$ cat config.mk
export PLATFORM = asap7
export DESIGN_NAME = blackparrot_fpga_host_io_out
export DESIGN_NICKNAME = d
export VERILOG_FILES = /design/src/rtl/blackparrot_fpga_host_io_out.sv
export SDC_FILE = /design/constraint.sdc
export NUM_CORES = 1
export LEC_CHECK = 0
export BUFFER_PORTS_ARGS = -buffer_cell BUFx4_ASAP7_75t_R
export CORE_MARGIN = 1
export CORE_UTILIZATION = 52
export CORNER = BC
export DETAILED_ROUTE_END_ITERATION = 8
export PLACE_DENSITY_LB_ADDON = 0.3
export SLEW_MARGIN = 20
export SYNTH_ARGS = -nofsm -noshare
export SYNTH_HDL_FRONTEND = slang
export SYNTH_SLANG_ARGS = --single-unit
$ cat constraint.sdc
# times in ps, capacitances in fF
create_clock -name s_axi_aclk -period 350 [get_ports s_axi_aclk]
set_input_delay 105 -clock s_axi_aclk [delete_from_list [all_inputs] [get_ports s_axi_aclk]]
set_output_delay 105 -clock s_axi_aclk [all_outputs]
set_load 5 [all_outputs]
$ cat src/rtl/blackparrot_fpga_host_io_out.sv
// blackparrot_fpga_host_io_out
// AXI4 subordinate on BlackParrot's I/O-out port. Each single-beat write is
// packed into an NBF record {opcode, addr, data}. The record is sent to the
// host as five 32b flits, LSB first. Bursts are drained and answered with
// SLVERR. Reads are answered locally with zero data.
module blackparrot_fpga_host_io_out #(
    parameter int S_AXI_ADDR_WIDTH   = 64,
    parameter int S_AXI_DATA_WIDTH   = 64,
    parameter int S_AXI_ID_WIDTH     = 4,
    parameter int fifo_data_width_p  = 32,
    parameter int nbf_opcode_width_p = 8,
    parameter int nbf_addr_width_p   = 64,
    parameter int nbf_data_width_p   = 64
) (
    input  logic                          s_axi_aclk,
    input  logic                          s_axi_aresetn,

    input  logic [S_AXI_ADDR_WIDTH-1:0]   s_axi_awaddr,
    input  logic                          s_axi_awvalid,
    output logic                          s_axi_awready,
    input  logic [S_AXI_ID_WIDTH-1:0]     s_axi_awid,
    input  logic                          s_axi_awlock,
    input  logic [3:0]                    s_axi_awcache,
    input  logic [2:0]                    s_axi_awprot,
    input  logic [7:0]                    s_axi_awlen,
    input  logic [2:0]                    s_axi_awsize,
    input  logic [1:0]                    s_axi_awburst,
    input  logic [3:0]                    s_axi_awqos,
    input  logic [3:0]                    s_axi_awregion,

    input  logic [S_AXI_DATA_WIDTH-1:0]   s_axi_wdata,
    input  logic                          s_axi_wvalid,
    output logic                          s_axi_wready,
    input  logic                          s_axi_wlast,
    input  logic [S_AXI_DATA_WIDTH/8-1:0] s_axi_wstrb,

    output logic                          s_axi_bvalid,
    input  logic                          s_axi_bready,
    output logic [S_AXI_ID_WIDTH-1:0]     s_axi_bid,
    output logic [1:0]                    s_axi_bresp,

    input  logic [S_AXI_ADDR_WIDTH-1:0]   s_axi_araddr,
    input  logic                          s_axi_arvalid,
    output logic                          s_axi_arready,
    input  logic [S_AXI_ID_WIDTH-1:0]     s_axi_arid,
    input  logic                          s_axi_arlock,
    input  logic [3:0]                    s_axi_arcache,
    input  logic [2:0]                    s_axi_arprot,
    input  logic [7:0]                    s_axi_arlen,
    input  logic [2:0]                    s_axi_arsize,
    input  logic [1:0]                    s_axi_arburst,
    input  logic [3:0]                    s_axi_arqos,
    input  logic [3:0]                    s_axi_arregion,

    output logic [S_AXI_DATA_WIDTH-1:0]   s_axi_rdata,
    output logic                          s_axi_rvalid,
    input  logic                          s_axi_rready,
    output logic [S_AXI_ID_WIDTH-1:0]     s_axi_rid,
    output logic                          s_axi_rlast,
    output logic [1:0]                    s_axi_rresp,

    output logic                          io_v_o,
    output logic [fifo_data_width_p-1:0]  io_data_o,
    input  logic                          io_ready_and_i
);

    typedef enum logic [2:0] {IDLE, DRAIN, SEND, BRESP, RRESP} state_e;

    state_e                        state_r, state_n;
    logic                          active_r;
    logic                          aw_full_r, w_full_r;
    logic [S_AXI_ID_WIDTH-1:0]     aw_id_r, ar_id_r;
    logic [S_AXI_ADDR_WIDTH-1:0]   aw_addr_r;
    logic [7:0]                    aw_len_r;
    logic [2:0]                    aw_size_r;
    logic [S_AXI_DATA_WIDTH-1:0]   w_data_r;
    logic                          w_last_r;
    logic [2:0]                    flit_cnt_r, flit_cnt_n;
    logic [1:0]                    bresp_r, bresp_n;

    logic aw_hs, w_hs, ar_hs, b_hs, r_hs, flit_hs;
    logic aw_have, w_have, cur_last;
    logic [7:0] cur_len;

    logic [nbf_opcode_width_p-1:0] rec_opcode;
    logic [nbf_data_width_p-1:0]   rec_data;
    logic [nbf_addr_width_p-1:0]   rec_addr;

    // Sideband fields this block never looks at
    logic unused_ok;
    assign unused_ok = &{1'b0, s_axi_awlock, s_axi_awcache, s_axi_awprot,
                         s_axi_awburst, s_axi_awqos, s_axi_awregion, s_axi_wstrb,
                         s_axi_araddr, s_axi_arlock, s_axi_arcache, s_axi_arprot,
                         s_axi_arlen, s_axi_arsize, s_axi_arburst, s_axi_arqos,
                         s_axi_arregion};

    // Ready signals stay low until the first clock after reset is released.
    // Reads are accepted only when no write is held or being offered.
    assign s_axi_awready = active_r & (state_r == IDLE) & ~aw_full_r;
    assign s_axi_wready  = active_r & (((state_r == IDLE) & ~w_full_r) | (state_r == DRAIN));
    assign s_axi_arready = active_r & (state_r == IDLE) & ~aw_full_r & ~w_full_r
                         & ~s_axi_awvalid & ~s_axi_wvalid;

    assign aw_hs   = s_axi_awvalid & s_axi_awready;
    assign w_hs    = s_axi_wvalid  & s_axi_wready;
    assign ar_hs   = s_axi_arvalid & s_axi_arready;
    assign b_hs    = s_axi_bvalid  & s_axi_bready;
    assign r_hs    = s_axi_rvalid  & s_axi_rready;
    assign flit_hs = io_v_o & io_ready_and_i;

    // A write is complete as soon as both halves are held or arriving this cycle
    assign aw_have  = aw_full_r | aw_hs;
    assign w_have   = w_full_r  | (w_hs & (state_r == IDLE));
    assign cur_len  = aw_full_r ? aw_len_r : s_axi_awlen;
    assign cur_last = w_full_r  ? w_last_r : s_axi_wlast;

    assign s_axi_bvalid = (state_r == BRESP);
    assign s_axi_bid    = aw_id_r;
    assign s_axi_bresp  = bresp_r;
    assign s_axi_rvalid = (state_r == RRESP);
    assign s_axi_rdata  = '0;
    assign s_axi_rresp  = 2'b00;
    assign s_axi_rlast  = (state_r == RRESP);
    assign s_axi_rid    = ar_id_r;
    assign io_v_o       = (state_r == SEND);

    // Next-state logic for the transaction FSM
    always_comb begin
        state_n    = state_r;
        flit_cnt_n = flit_cnt_r;
        bresp_n    = bresp_r;
        case (state_r)
            IDLE: begin
                if (aw_have && w_have) begin
                    if (cur_len == 8'd0) begin
                        state_n    = SEND;
                        flit_cnt_n = 3'd0;
                        bresp_n    = 2'b00;
                    end else if (!cur_last) begin
                        state_n = DRAIN;
                    end else begin
                        state_n = BRESP;
                        bresp_n = 2'b10;
                    end
                end else if (ar_hs) begin
                    state_n = RRESP;
                end
            end
            DRAIN: begin
                if (w_hs && s_axi_wlast) begin
                    state_n = BRESP;
                    bresp_n = 2'b10;
                end
            end
            SEND: begin
                if (flit_hs) begin
                    if (flit_cnt_r == 3'd4) begin
                        state_n    = BRESP;
                        flit_cnt_n = 3'd0;
                        bresp_n    = 2'b00;
                    end else begin
                        flit_cnt_n = flit_cnt_r + 3'd1;
                    end
                end
            end
            BRESP: begin
                if (b_hs) state_n = IDLE;
            end
            RRESP: begin
                if (r_hs) state_n = IDLE;
            end
            default: state_n = IDLE;
        endcase
    end

    // FSM state, flit counter and response code registers
    always_ff @(posedge s_axi_aclk or negedge s_axi_aresetn) begin
        if (!s_axi_aresetn) begin
            state_r    <= IDLE;
            flit_cnt_r <= 3'd0;
            bresp_r    <= 2'b00;
            active_r   <= 1'b0;
        end else begin
            state_r    <= state_n;
            flit_cnt_r <= flit_cnt_n;
            bresp_r    <= bresp_n;
            active_r   <= 1'b1;
        end
    end

    // Holding registers for AW, W and AR. They are freed when B completes.
    always_ff @(posedge s_axi_aclk or negedge s_axi_aresetn) begin
        if (!s_axi_aresetn) begin
            aw_full_r <= 1'b0;
            w_full_r  <= 1'b0;
            aw_id_r   <= '0;
            aw_addr_r <= '0;
            aw_len_r  <= 8'd0;
            aw_size_r <= 3'd0;
            w_data_r  <= '0;
            w_last_r  <= 1'b0;
            ar_id_r   <= '0;
        end else begin
            if (aw_hs) begin
                aw_full_r <= 1'b1;
                aw_id_r   <= s_axi_awid;
                aw_addr_r <= s_axi_awaddr;
                aw_len_r  <= s_axi_awlen;
                aw_size_r <= s_axi_awsize;
            end else if (b_hs) begin
                aw_full_r <= 1'b0;
            end
            if (w_hs && (state_r == IDLE)) begin
                w_full_r <= 1'b1;
                w_data_r <= s_axi_wdata;
                w_last_r <= s_axi_wlast;
            end else if (b_hs) begin
                w_full_r <= 1'b0;
            end
            if (ar_hs) ar_id_r <= s_axi_arid;
        end
    end

    // NBF record fields: the opcode is the size code, saturated at 3.
    // The data field is the addressed lane, zero-extended.
    always_comb begin
        rec_addr   = aw_addr_r;
        rec_opcode = aw_size_r[2] ? nbf_opcode_width_p'(3)
                                  : nbf_opcode_width_p'(aw_size_r[1:0]);
        rec_data   = '0;
        case (aw_size_r)
            3'd0:    rec_data[7:0]  = w_data_r[{aw_addr_r[2:0], 3'b000} +: 8];
            3'd1:    rec_data[15:0] = w_data_r[{aw_addr_r[2:1], 4'b0000} +: 16];
            3'd2:    rec_data[31:0] = w_data_r[{aw_addr_r[2], 5'b00000} +: 32];
            default: rec_data       = w_data_r;
        endcase
    end

    // Flit selection. The record is held in registers for the whole packet,
    // so the selected flit is stable while the host stalls.
    always_comb begin
        io_data_o = '0;
        case (flit_cnt_r)
            3'd0:    io_data_o = rec_data[31:0];
            3'd1:    io_data_o = rec_data[63:32];
            3'd2:    io_data_o = rec_addr[31:0];
            3'd3:    io_data_o = rec_addr[63:32];
            default: io_data_o = {{(fifo_data_width_p-nbf_opcode_width_p){1'b0}}, rec_opcode};
        endcase
    end

endmodule

==> impl_metrics.tcl, run 1 <==
set metrics [dict create \
    fill_cells 1333 \
    switching_share_pct 40.9 \
    grt_max_degree 58 \
    worst_pin_slew_ps 130 \
    synthDistinctLibCells 38 \
    r2r-start "state_r[0]" \
    seq_area_frac_synth_pct 44.2 \
    p_comb_share_pct 60.6 \
    synth_area_leader_cell "DFFASRHQNx1" \
    insertion_delay_ps 63 \
    hold_viol 0 \
    antennaDiodeCount 0 \
    cts.sinks 158 \
    fin_nets 1627 \
    synthCells 965 \
    synth_common_cells "AO21x1, DFFASRHQNx1, NOR2x1, BUFx2, INVx1" \
    port_buffers 203 \
    worst_clock_skew_ps 4.47 \
    final_cell_area_sq_um 174 \
    status "finished, violations left" \
    max-slew-margin-rel_pct 59.4 \
    detail-route-antenna-nets 0 \
    die_x_um 18.1 \
    clockBufferDepth 2 \
    wirelength_um 3720 \
    grt_pass1_vias 10100 \
    place_ws_ps 22.7 \
    layout_setup_ws_ps -22.9 \
    dieArea_sq_um 329 \
    min_path_type "reg -> reg" \
    yosysMostFrequentCell "AO21x1" \
    hold-path-cell-count 1 \
    initial_core_util_pct 52.8 \
    violations "negative setup slack" \
    slew_viol_final 0 \
    vias 11000 \
    r2r_slack_ps 105 \
    dr_wl_m4_um 672 \
    worstRegToRegCells 5 \
    grt_setup_unrepaired "true" \
    rows 59 \
    cp_data_required_time_ps 245 \
    synth-seq-cells 158 \
    ios 390 \
    synthTopCellsByArea "DFFASRHQNx1, AO21x1, NOR2x1, BUFx2, OA222x2" \
    htreeDepth 4 \
    synthToLayoutAreaGrowth_pct 28.7 \
    finalSetupViolCount 30 \
    startpoint "aw_addr_r[0]" \
    clk_pin_slew_ps 12 \
    leakagePower_nw 94.2 \
    timing.final.crit_share_pct 107 \
    cp-start-kind "flip-flop" \
    cp_max_fo 26 \
    power_frac_seq_pct 27.9 \
    endpoint_kind "primary output" \
    via_per_inst 7.43 \
    grt_remaining_overflow 0 \
    place_area_sq_um 162 \
    clockPowerShare_pct 11.4 \
    grt_first_pass_wirelength_um 5420 \
    fmax_mhz 2680 \
    m3WireLength_um 1750 \
    min_from "w_data_r[55]" \
    yosys_warnings 1 \
    stdcell_count 1482 \
    core_area_sq_um 256 \
    ys_async_sr_fraction_pct 100 \
    p_int_mw 3.25 \
    synth_top_cell_area_share_pct 44.2 \
    power.switching_mw 2.25 \
    period_needed_ps 373 \
    cp.arrival_ps 268 \
    dpl.cell_count 1405 \
    netlist_area_sq_um 135 \
    drive_above_1_share_pct 37.2 \
    ir_drop_v 0.0154 \
    synth_ff_type "DFFASRHQNx1" \
    drc_errors 0 \
    grt_use_total_pct 13.3 \
    cts-root-buf "BUFx4" \
    hold_ws_ps 42.7 \
    first_iter_violations 407 \
    cts-buffers-inserted 17 \
    dieHeight_um 18.1 \
    topRoutingLayerUsed "M5" \
    p_per_area_nw_per_um2 31600 \
    cap_violations 0 \
    gp_congestion 0.644 \
    wl_m2_um 1090 \
    crit_type "reg -> out" \
    cts_tree "done" \
    dr.pass1.iters 4 \
    dp_hpwl_um 2710 \
    syn_area_per_cell_sq_um 0.140 \
    wl_per_cell_um 2.51 \
]
[cell type report]
type / instances / area [sq um] / share of cell area, %
inverter: 59 / 2.67 / 1.53
clock buffer: 21 / 4.13 / 2.37
tie: 226 / 9.89 / 5.67
multi-input combinational: 610 / 62.3 / 35.8
sequential: 158 / 59.9 / 34.4
timing repair buffer: 280 / 30.8 / 17.7
clock inverter: 10 / 1.14 / 0.653
tap: 118 / 3.44 / 1.97
[stage by stage]
stage,power (mW),TNS (ps),util [%]
after floorplan,3.80,0,-
after global placement,4.44,0,63.1
after detailed placement,4.46,0,63.1
after CTS,5.42,-305,67.4
after global routing,5.63,-485,68.0
final,5.50,-306,68.0
[power groups by stage]
stage	sequential (mW)	combinational (mW)	clock, mW
finish	1.54	3.34	0.628
global route	1.55	3.43	0.650
CTS	1.53	3.27	0.629
detailed placement	1.54	2.92	0
global placement	1.54	2.90	0
floorplan	1.45	2.35	0
[path summary, 6_finish.rpt]
path / end
max: io_data_o[5]
min: w_data_r[55]
max reg2reg: aw_addr_r[44]
min reg2reg: w_data_r[55]
max in group asynchronous: flit_cnt_r[0]
min in group asynchronous: w_data_r[33]
[layer usage]
layer  GRT usage [%]  up-vias
M4              6.62      202
M6                 0        0
M5              4.43        0
M2              29.0     5780
M3              25.8     1179
M7                 0        -
M1                 -     3847
[repair_timing]
item                       in CTS  in global routing
pin swaps                      30                 13
hold endpoints to repair        0                  0
gates resized for setup       109                 13
setup endpoints to repair      32                 32
hold buffers                    0                  0
setup buffers                  24                 10
gates cloned                   10                  3
[worst max-delay path, stage by stage, from the launching register on]
cell	delay [ps]
DFFASRHQNx1	44
BUFx3	20
BUFx6f	21
OA211x2	28
OR3x1	21
OA211x2	26
OR3x1	24
BUFx6f	16
[kinds of logic after synthesis]
logic type / share of synthesized area, %
compound gates: 27.4
xor+xnor: 0.118
buf+inv: 10.1
flops: 44.2
other cells: 0.0646
simple gates: 18.1
[sequential cells by signal, indices dropped and copies added (netlist names)]
| signal | count |
|---|---|
| aw_addr_r | 64 |
| w_data_r | 64 |
| aw_len_r | 8 |
| s_axi_bid | 4 |
| s_axi_rid | 4 |
| aw_size_r | 3 |
| flit_cnt_r | 3 |
| state_r | 3 |
| active_r | 1 |
| aw_full_r | 1 |
| s_axi_bresp | 1 |
| w_full_r | 1 |
| w_last_r | 1 |
[layout by cell type, fill, tap and decap left out, drive strengths merged]
cell       instances
TIELO             67
AO31               1
AOI22              2
AO22               2
OA211             33
OR3               25
OAI22              3
NAND2             39
OAI21             36
INV               68
OA22              24
OA222             39
NAND3              2
AND5               1
TIEHI            159
DFFASRHQN        158
AND4               6
OA21              15
OR4                6
AND2              58
AO222              1
AO32               1
BUF              301
AND3              13
XNOR2              1
AO21             175
NOR2             119
CKINVDC            1
OR2                5
AOI211             2
AOI21              1
Note: power is estimated with default switching activity, not from simulation.
==> inputs of run 2 (changes only) <==
--- a/config.mk
+++ b/config.mk
@@ -7,7 +7,7 @@
 export LEC_CHECK = 0
 export BUFFER_PORTS_ARGS = -buffer_cell BUFx4_ASAP7_75t_R
 export CORE_MARGIN = 1
-export CORE_UTILIZATION = 52
+export CORE_UTILIZATION = 47
 export CORNER = BC
 export DETAILED_ROUTE_END_ITERATION = 8
 export PLACE_DENSITY_LB_ADDON = 0.3
==> constraint.sdc (replaced) <==
# times in ps, capacitances in fF
create_clock -name s_axi_aclk -period 303 [get_ports s_axi_aclk]
set_input_delay 90.9 -clock s_axi_aclk [delete_from_list [all_inputs] [get_ports s_axi_aclk]]
set_output_delay 90.9 -clock s_axi_aclk [all_outputs]
set_load 5 [all_outputs]
==> run 2 against run 1 <==
Net effect:
- the run still ends with negative setup slack unresolved
- utilization down 6.1 points
- global-route usage down 0.87 points
- first-iteration DRC count up 0.49%
- critical endpoint is now io_data_o[12]
- total power up 16%
- highest routed layer unchanged
==> impl_metrics.tcl, run 2 (synthesis gave the netlist of run 1 again) <==
set metrics [dict create \
    antennaDiodeCount 0 \
    final_cell_mix "AO21x1, BUFx4, TIEHIx1, DFFASRHQNx1, NOR2x1" \
    cp.arrival_ps 266 \
    grt_first_pass_wirelength_um 5560 \
    cts-buffers-inserted 17 \
    cts-root-buf "BUFx4" \
    dr_wl_m4_um 530 \
    endpoint_kind "primary output" \
    stdcell_count 1482 \
    wirelength_um 3730 \
    cts.sinks 158 \
    htreeDepth 4 \
    grt_remaining_overflow 0 \
    dieArea_sq_um 360 \
    dieHeight_um 19.0 \
    finalSetupViolCount 32 \
    min_path_type "in -> reg" \
    fin_nets 1620 \
    timing.final.crit_share_pct 118 \
    clockBufferDepth 2 \
    hold_ws_ps 37.0 \
    switching_share_pct 41.0 \
    setup_tns_ps -1501 \
    p_per_area_nw_per_um2 36500 \
    grt_pass1_vias 9971 \
    dp_hpwl_um 2800 \
    p_comb_share_pct 61.1 \
    period_needed_ps 357 \
    worst_clock_skew_ps 5.20 \
    crit_type "reg -> out" \
    wl_m2_um 1240 \
    grt_setup_unrepaired "true" \
    clockPowerShare_pct 11.6 \
    cts_tree "done" \
    grt_max_degree 50 \
    final_cell_area_sq_um 175 \
    drive_above_1_share_pct 37.3 \
    hold_viol 0 \
    grt_use_total_pct 12.4 \
    drc_errors 0 \
    vias 10900 \
    insertion_delay_ps 64 \
    via_per_inst 7.33 \
    dpl.cell_count 1424 \
    cap_violations 0 \
    m3WireLength_um 1770 \
    p_int_mw 3.78 \
    status "finished, violations left" \
    gp_congestion 0.651 \
    rows 62 \
    leakagePower_nw 93.9 \
    violations "negative setup slack" \
    initial_core_util_pct 47.9 \
    cp-start-kind "flip-flop" \
    ios 390 \
    first_iter_violations 409 \
    slew_viol_final 0 \
    wl_per_cell_um 2.51 \
    total_power_mw 6.40 \
    ir_drop_v 0.0102 \
    power_frac_seq_pct 27.3 \
    die_x_um 19.0 \
    reg_top3 "aw_addr_r: 64 flops, w_data_r: 64 flops, aw_len_r: 8 flops" \
    detail-route-antenna-nets 0 \
    worst_pin_slew_ps 113 \
    fmax_mhz 2800 \
    cp_max_fo 7 \
    synthToLayoutAreaGrowth_pct 29.4 \
    place_area_sq_um 164 \
    cp_data_required_time_ps 212 \
    clk_pin_slew_ps 15 \
    layout_commonest_cell "AO21x1" \
    dr.pass1.iters 4 \
    core_area_sq_um 283 \
    layout_setup_ws_ps -54.3 \
    port_buffers 203 \
    topRoutingLayerUsed "M5" \
    power.switching_mw 2.63 \
    max-slew-margin-rel_pct 64.6 \
    ctsHoldBuffers 0 \
]
run 2: cell count changes in the layout (fill, tap and decap cells not counted), sizes merged:
cell,previous run,this run
BUF,301,295
CKINVDC,1,4
INV,68,67
OR3,25,23
run 2: area by class of cell:
| cell class | instances | area (sq um) |
|---|---|---|
| clock inverters | 12 | 2.04 |
| repair buffers | 275 | 30.8 |
| multi-input cells | 608 | 62.4 |
| clock buffers | 20 | 3.95 |
| flip-flops and latches | 158 | 59.9 |
| well taps | 124 | 3.62 |
| fillers | 1446 | 108 |
| tie cells | 226 | 9.89 |
| inverters | 59 | 2.67 |
run 2: metal layers:
metal | vias up | global-route usage, %
M7 | - | 0
M6 | 0 | 0
M5 | 0 | 4.05
M4 | 191 | 4.89
M3 | 1047 | 24.0
M2 | 5802 | 28.3
M1 | 3830 | -
run 2: path summary, 6_finish.rpt:
path / startpoint / to / slack (ps) / cells past startpoint
setup / recovery: aw_size_r[2] / io_data_o[12] / -54 / 9
hold / removal: s_axi_bready / aw_full_r / 37 / 2
setup reg to reg: state_r[2] / aw_len_r[5] / 79 / 6
hold reg to reg: w_data_r[55] / w_data_r[55] / 44 / 1
max in group asynchronous: s_axi_aresetn / aw_addr_r[6] / 179 / 2
min in group asynchronous: s_axi_aresetn / aw_addr_r[11] / 40 / 1
run 2: repair_timing:
| action | CTS | global route |
|---|---|---|
| setup buffers | 17 | 3 |
| gates cloned | 6 | 0 |
| setup endpoints to repair | 32 | 36 |
| resized for setup | 99 | 13 |
| pin swaps | 41 | 15 |
run 2: worst max-delay path, cell delays in order, from the launching register on:
cell and delay (ps):
DFFASRHQNx1 44, BUFx3 18, BUFx6f 13, NAND2x2 6, OR3x1 28, BUFx3 21
OA22x2 21, OA222x2 23, OAI21x1 8, BUFx6f 17
run 2: power by group through the flow:
stage / Combinational (mW) / Sequential, mW / Clock [mW]
floorplan: 2.71 / 1.68 / 0
global placement: 3.46 / 1.75 / 0
detailed placement: 3.48 / 1.75 / 0
CTS: 3.86 / 1.73 / 0.743
global route: 4.03 / 1.76 / 0.767
finish: 3.91 / 1.75 / 0.742
run 2: per-stage QoR:
stage | utilization (%) | setup WS (ps)
after floorplan | - | 13.9
after global placement | 57.8 | 2.02
after detailed placement | 57.8 | 1.79
after CTS | 61.7 | -51.3
after global routing | 61.9 | -61.9
final | 61.9 | -54.3
==> inputs of run 3 (changes only) <==
--- a/config.mk
+++ b/config.mk
@@ -5,12 +5,14 @@
 export SDC_FILE = /design/constraint.sdc
 export NUM_CORES = 1
 export LEC_CHECK = 0
+export ABC_AREA = 1
 export BUFFER_PORTS_ARGS = -buffer_cell BUFx4_ASAP7_75t_R
 export CORE_MARGIN = 1
-export CORE_UTILIZATION = 47
+export CORE_UTILIZATION = 48
 export CORNER = BC
 export DETAILED_ROUTE_END_ITERATION = 8
 export PLACE_DENSITY_LB_ADDON = 0.3
+export SKIP_CTS_REPAIR_TIMING = 1
 export SLEW_MARGIN = 20
 export SYNTH_ARGS = -nofsm -noshare
 export SYNTH_HDL_FRONTEND = slang
==> run 3 against run 2 <==
Net effect:
- the run still ends with negative setup slack unresolved
- total power shrank 0.97%
- register-to-register slack lost 46 ps
- clock power is 0.8% higher
- non-clock buffer count grew 28
- critical endpoint is now io_data_o[18]
- largest cell class unchanged
- highest routed layer unchanged
==> impl_metrics.tcl, run 3 <==
set metrics [dict create \
    status "finished, violations left" \
    violations "negative setup slack" \
    place_ws_ps -1.07 \
    dr.pass1.iters 4 \
    fin_nets 1943 \
    max-slew-margin-rel_pct 57.3 \
    wl_per_cell_um 2.14 \
    p_per_area_nw_per_um2 32100 \
    die_x_um 19.9 \
    critPathTopFamily "buffers and inverters" \
    layout_setup_ws_ps -47.7 \
    max_stage_delay_ps 54 \
    synth_area_leader_cell "DFFASRHQNx1" \
    stdcell_count 1813 \
    htreeDepth 4 \
    synth_ff_type "DFFASRHQNx1" \
    insertion_delay_ps 65 \
    cts-root-buf "BUFx4" \
    cts-buffers-inserted 17 \
    rows 66 \
    grt_max_degree 61 \
    synthCells 1260 \
    hold_viol 0 \
    dieHeight_um 19.9 \
    yosysMostFrequentCell "INVx1" \
    worst_pin_slew_ps 137 \
    via_per_inst 6.69 \
    layout_commonest_cell "INVx1" \
    reg_top3 "aw_addr_r: 64 flops, w_data_r: 64 flops, aw_len_r: 8 flops" \
    initial_core_util_pct 48.4 \
    cts_tree "done" \
    gp_congestion 0.595 \
    finalSetupViolCount 33 \
    cp.arrival_ps 260 \
    clockBufferDepth 2 \
    antennaDiodeCount 0 \
    first_iter_violations 240 \
    place_area_sq_um 183 \
    synthDistinctLibCells 34 \
    wirelength_um 3870 \
    grt_remaining_overflow 0 \
    synth-seq-cells 158 \
    leakagePower_nw 102 \
    fmax_mhz 2850 \
    synthTopCellsByArea "DFFASRHQNx1, NOR2x1, AO21x1, OAI21x1, NAND2x1" \
    timing.rr.end "aw_addr_r[9]" \
    worstRegToRegCells 9 \
    r2r_slack_ps 33 \
    endpoint_kind "primary output" \
    syn_area_per_cell_sq_um 0.122 \
    ir_drop_v 0.0123 \
    cp_data_required_time_ps 212 \
    clk_pin_slew_ps 14 \
    synth_common_cells "INVx1, DFFASRHQNx1, NOR2x1, AO21x1, BUFx2" \
    grt_use_total_pct 11.5 \
    vias 12100 \
    crit_type "reg -> out" \
    netlist_area_sq_um 154 \
    total_power_mw 6.34 \
    drc_errors 0 \
    dp_hpwl_um 2960 \
    dpl.cell_count 1730 \
    crit_slowest_cell "DFFASRHQNx1" \
    final_cell_mix "INVx1, BUFx4, TIEHIx1, DFFASRHQNx1, NOR2x1" \
    path_buf_inv 3 \
    ys_async_sr_fraction_pct 100 \
    synth_top_cell_area_share_pct 38.8 \
    dieArea_sq_um 397 \
    detail-route-antenna-nets 0 \
    grt_first_pass_wirelength_um 5640 \
    yosys_warnings 1 \
    cp-start-kind "flip-flop" \
    slew_viol_final 0 \
    final_cell_area_sq_um 197 \
    cp_max_fo 16 \
    core_area_sq_um 319 \
    port_buffers 203 \
    ios 390 \
    cap_violations 0 \
    r2r-start "state_r[0]" \
    timing.final.crit_share_pct 116 \
    grt_pass1_vias 10900 \
    cts.sinks 158 \
    min_path_type "in -> async" \
    seq_area_frac_synth_pct 38.8 \
    period_needed_ps 351 \
    drive_above_1_share_pct 26.2 \
    path_cells "INVx2, AO21x2, INVx3, OAI22x1, AND2x2, OR3x1, BUFx4" \
    grt_setup_unrepaired "true" \
    synthToLayoutAreaGrowth_pct 27.9 \
    worst_clock_skew_ps 4.55 \
]
run 3: cell types whose count changed in the layout (fill, tap and decap cells not counted), moves of 32 or more:
cell | before | now
INVx1 | 53 | 220
NAND2x1 | 33 | 114
OAI21x1 | 36 | 91
AOI21x1 | 1 | 41
OA222x2 | 39 | 0
AO21x1 | 174 | 142
BUFx3 | 39 | 71
OA211x2 | 33 | 1
run 3: layer usage:
layer	up-vias	wire [um]	track usage (%)
M1	4539	-	-
M2	6509	1260	25.0
M3	893	1900	23.5
M4	182	531	4.54
M5	0	179	3.48
M6	0	0	0
M7	-	0	0
run 3: kinds of logic (layout without fill, tap and decap cells):
group / count (synthesis) / in the layout / share of synthesized area, %
and+or+nand+nor: 351 / 351 / 20.9
AOI/OAI and AO/OA: 379 / 379 / 26.8
DFF: 158 / 158 / 38.8
buffers and inverters: 370 / 567 / 13.4
other: 2 / 226 / 0.0567
run 3: per-stage QoR:
step | util (%) | hold slack (ps) | TNS [ps]
after global placement | 57.5 | 47.5 | 0
after CTS | 59.5 | 37.2 | -2044
after detailed placement | 57.5 | 47.8 | -1.15
final | 61.9 | 39.4 | -1385
after global routing | 61.9 | 36.1 | -1665
after floorplan | - | 49.4 | 0
run 3: how the worst max path moves through the flow:
| stage | start | end | slack [ps] | cells after the start |
|---|---|---|---|---|
| after global placement | aw_size_r[0] | io_data_o[14] | 3 | 7 |
| after detailed placement | aw_size_r[0] | io_data_o[14] | -1 | 7 |
| final | aw_size_r[0] | io_data_o[18] | -48 | 7 |
| after CTS | aw_size_r[0] | io_data_o[14] | -73 | 7 |
| after floorplan | aw_size_r[0] | io_data_o[18] | 9 | 7 |
| after global routing | aw_size_r[0] | io_data_o[13] | -55 | 8 |
run 3: power breakdown:
part	switching, mW	internal, mW
Sequential	0.333	1.34
Combinational	2.15	1.77
Clock	0.356	0.392
run 3: area by class of cell:
type / instances / area, sq um
inverter: 232 / 10.4
tie: 226 / 9.89
clock inverter: 13 / 2.42
sequential: 158 / 59.9
clock buffer: 19 / 3.83
tap: 132 / 3.85
timing repair buffer: 303 / 32.6
fill: 1736 / 121
multi-input combinational: 730 / 74.5
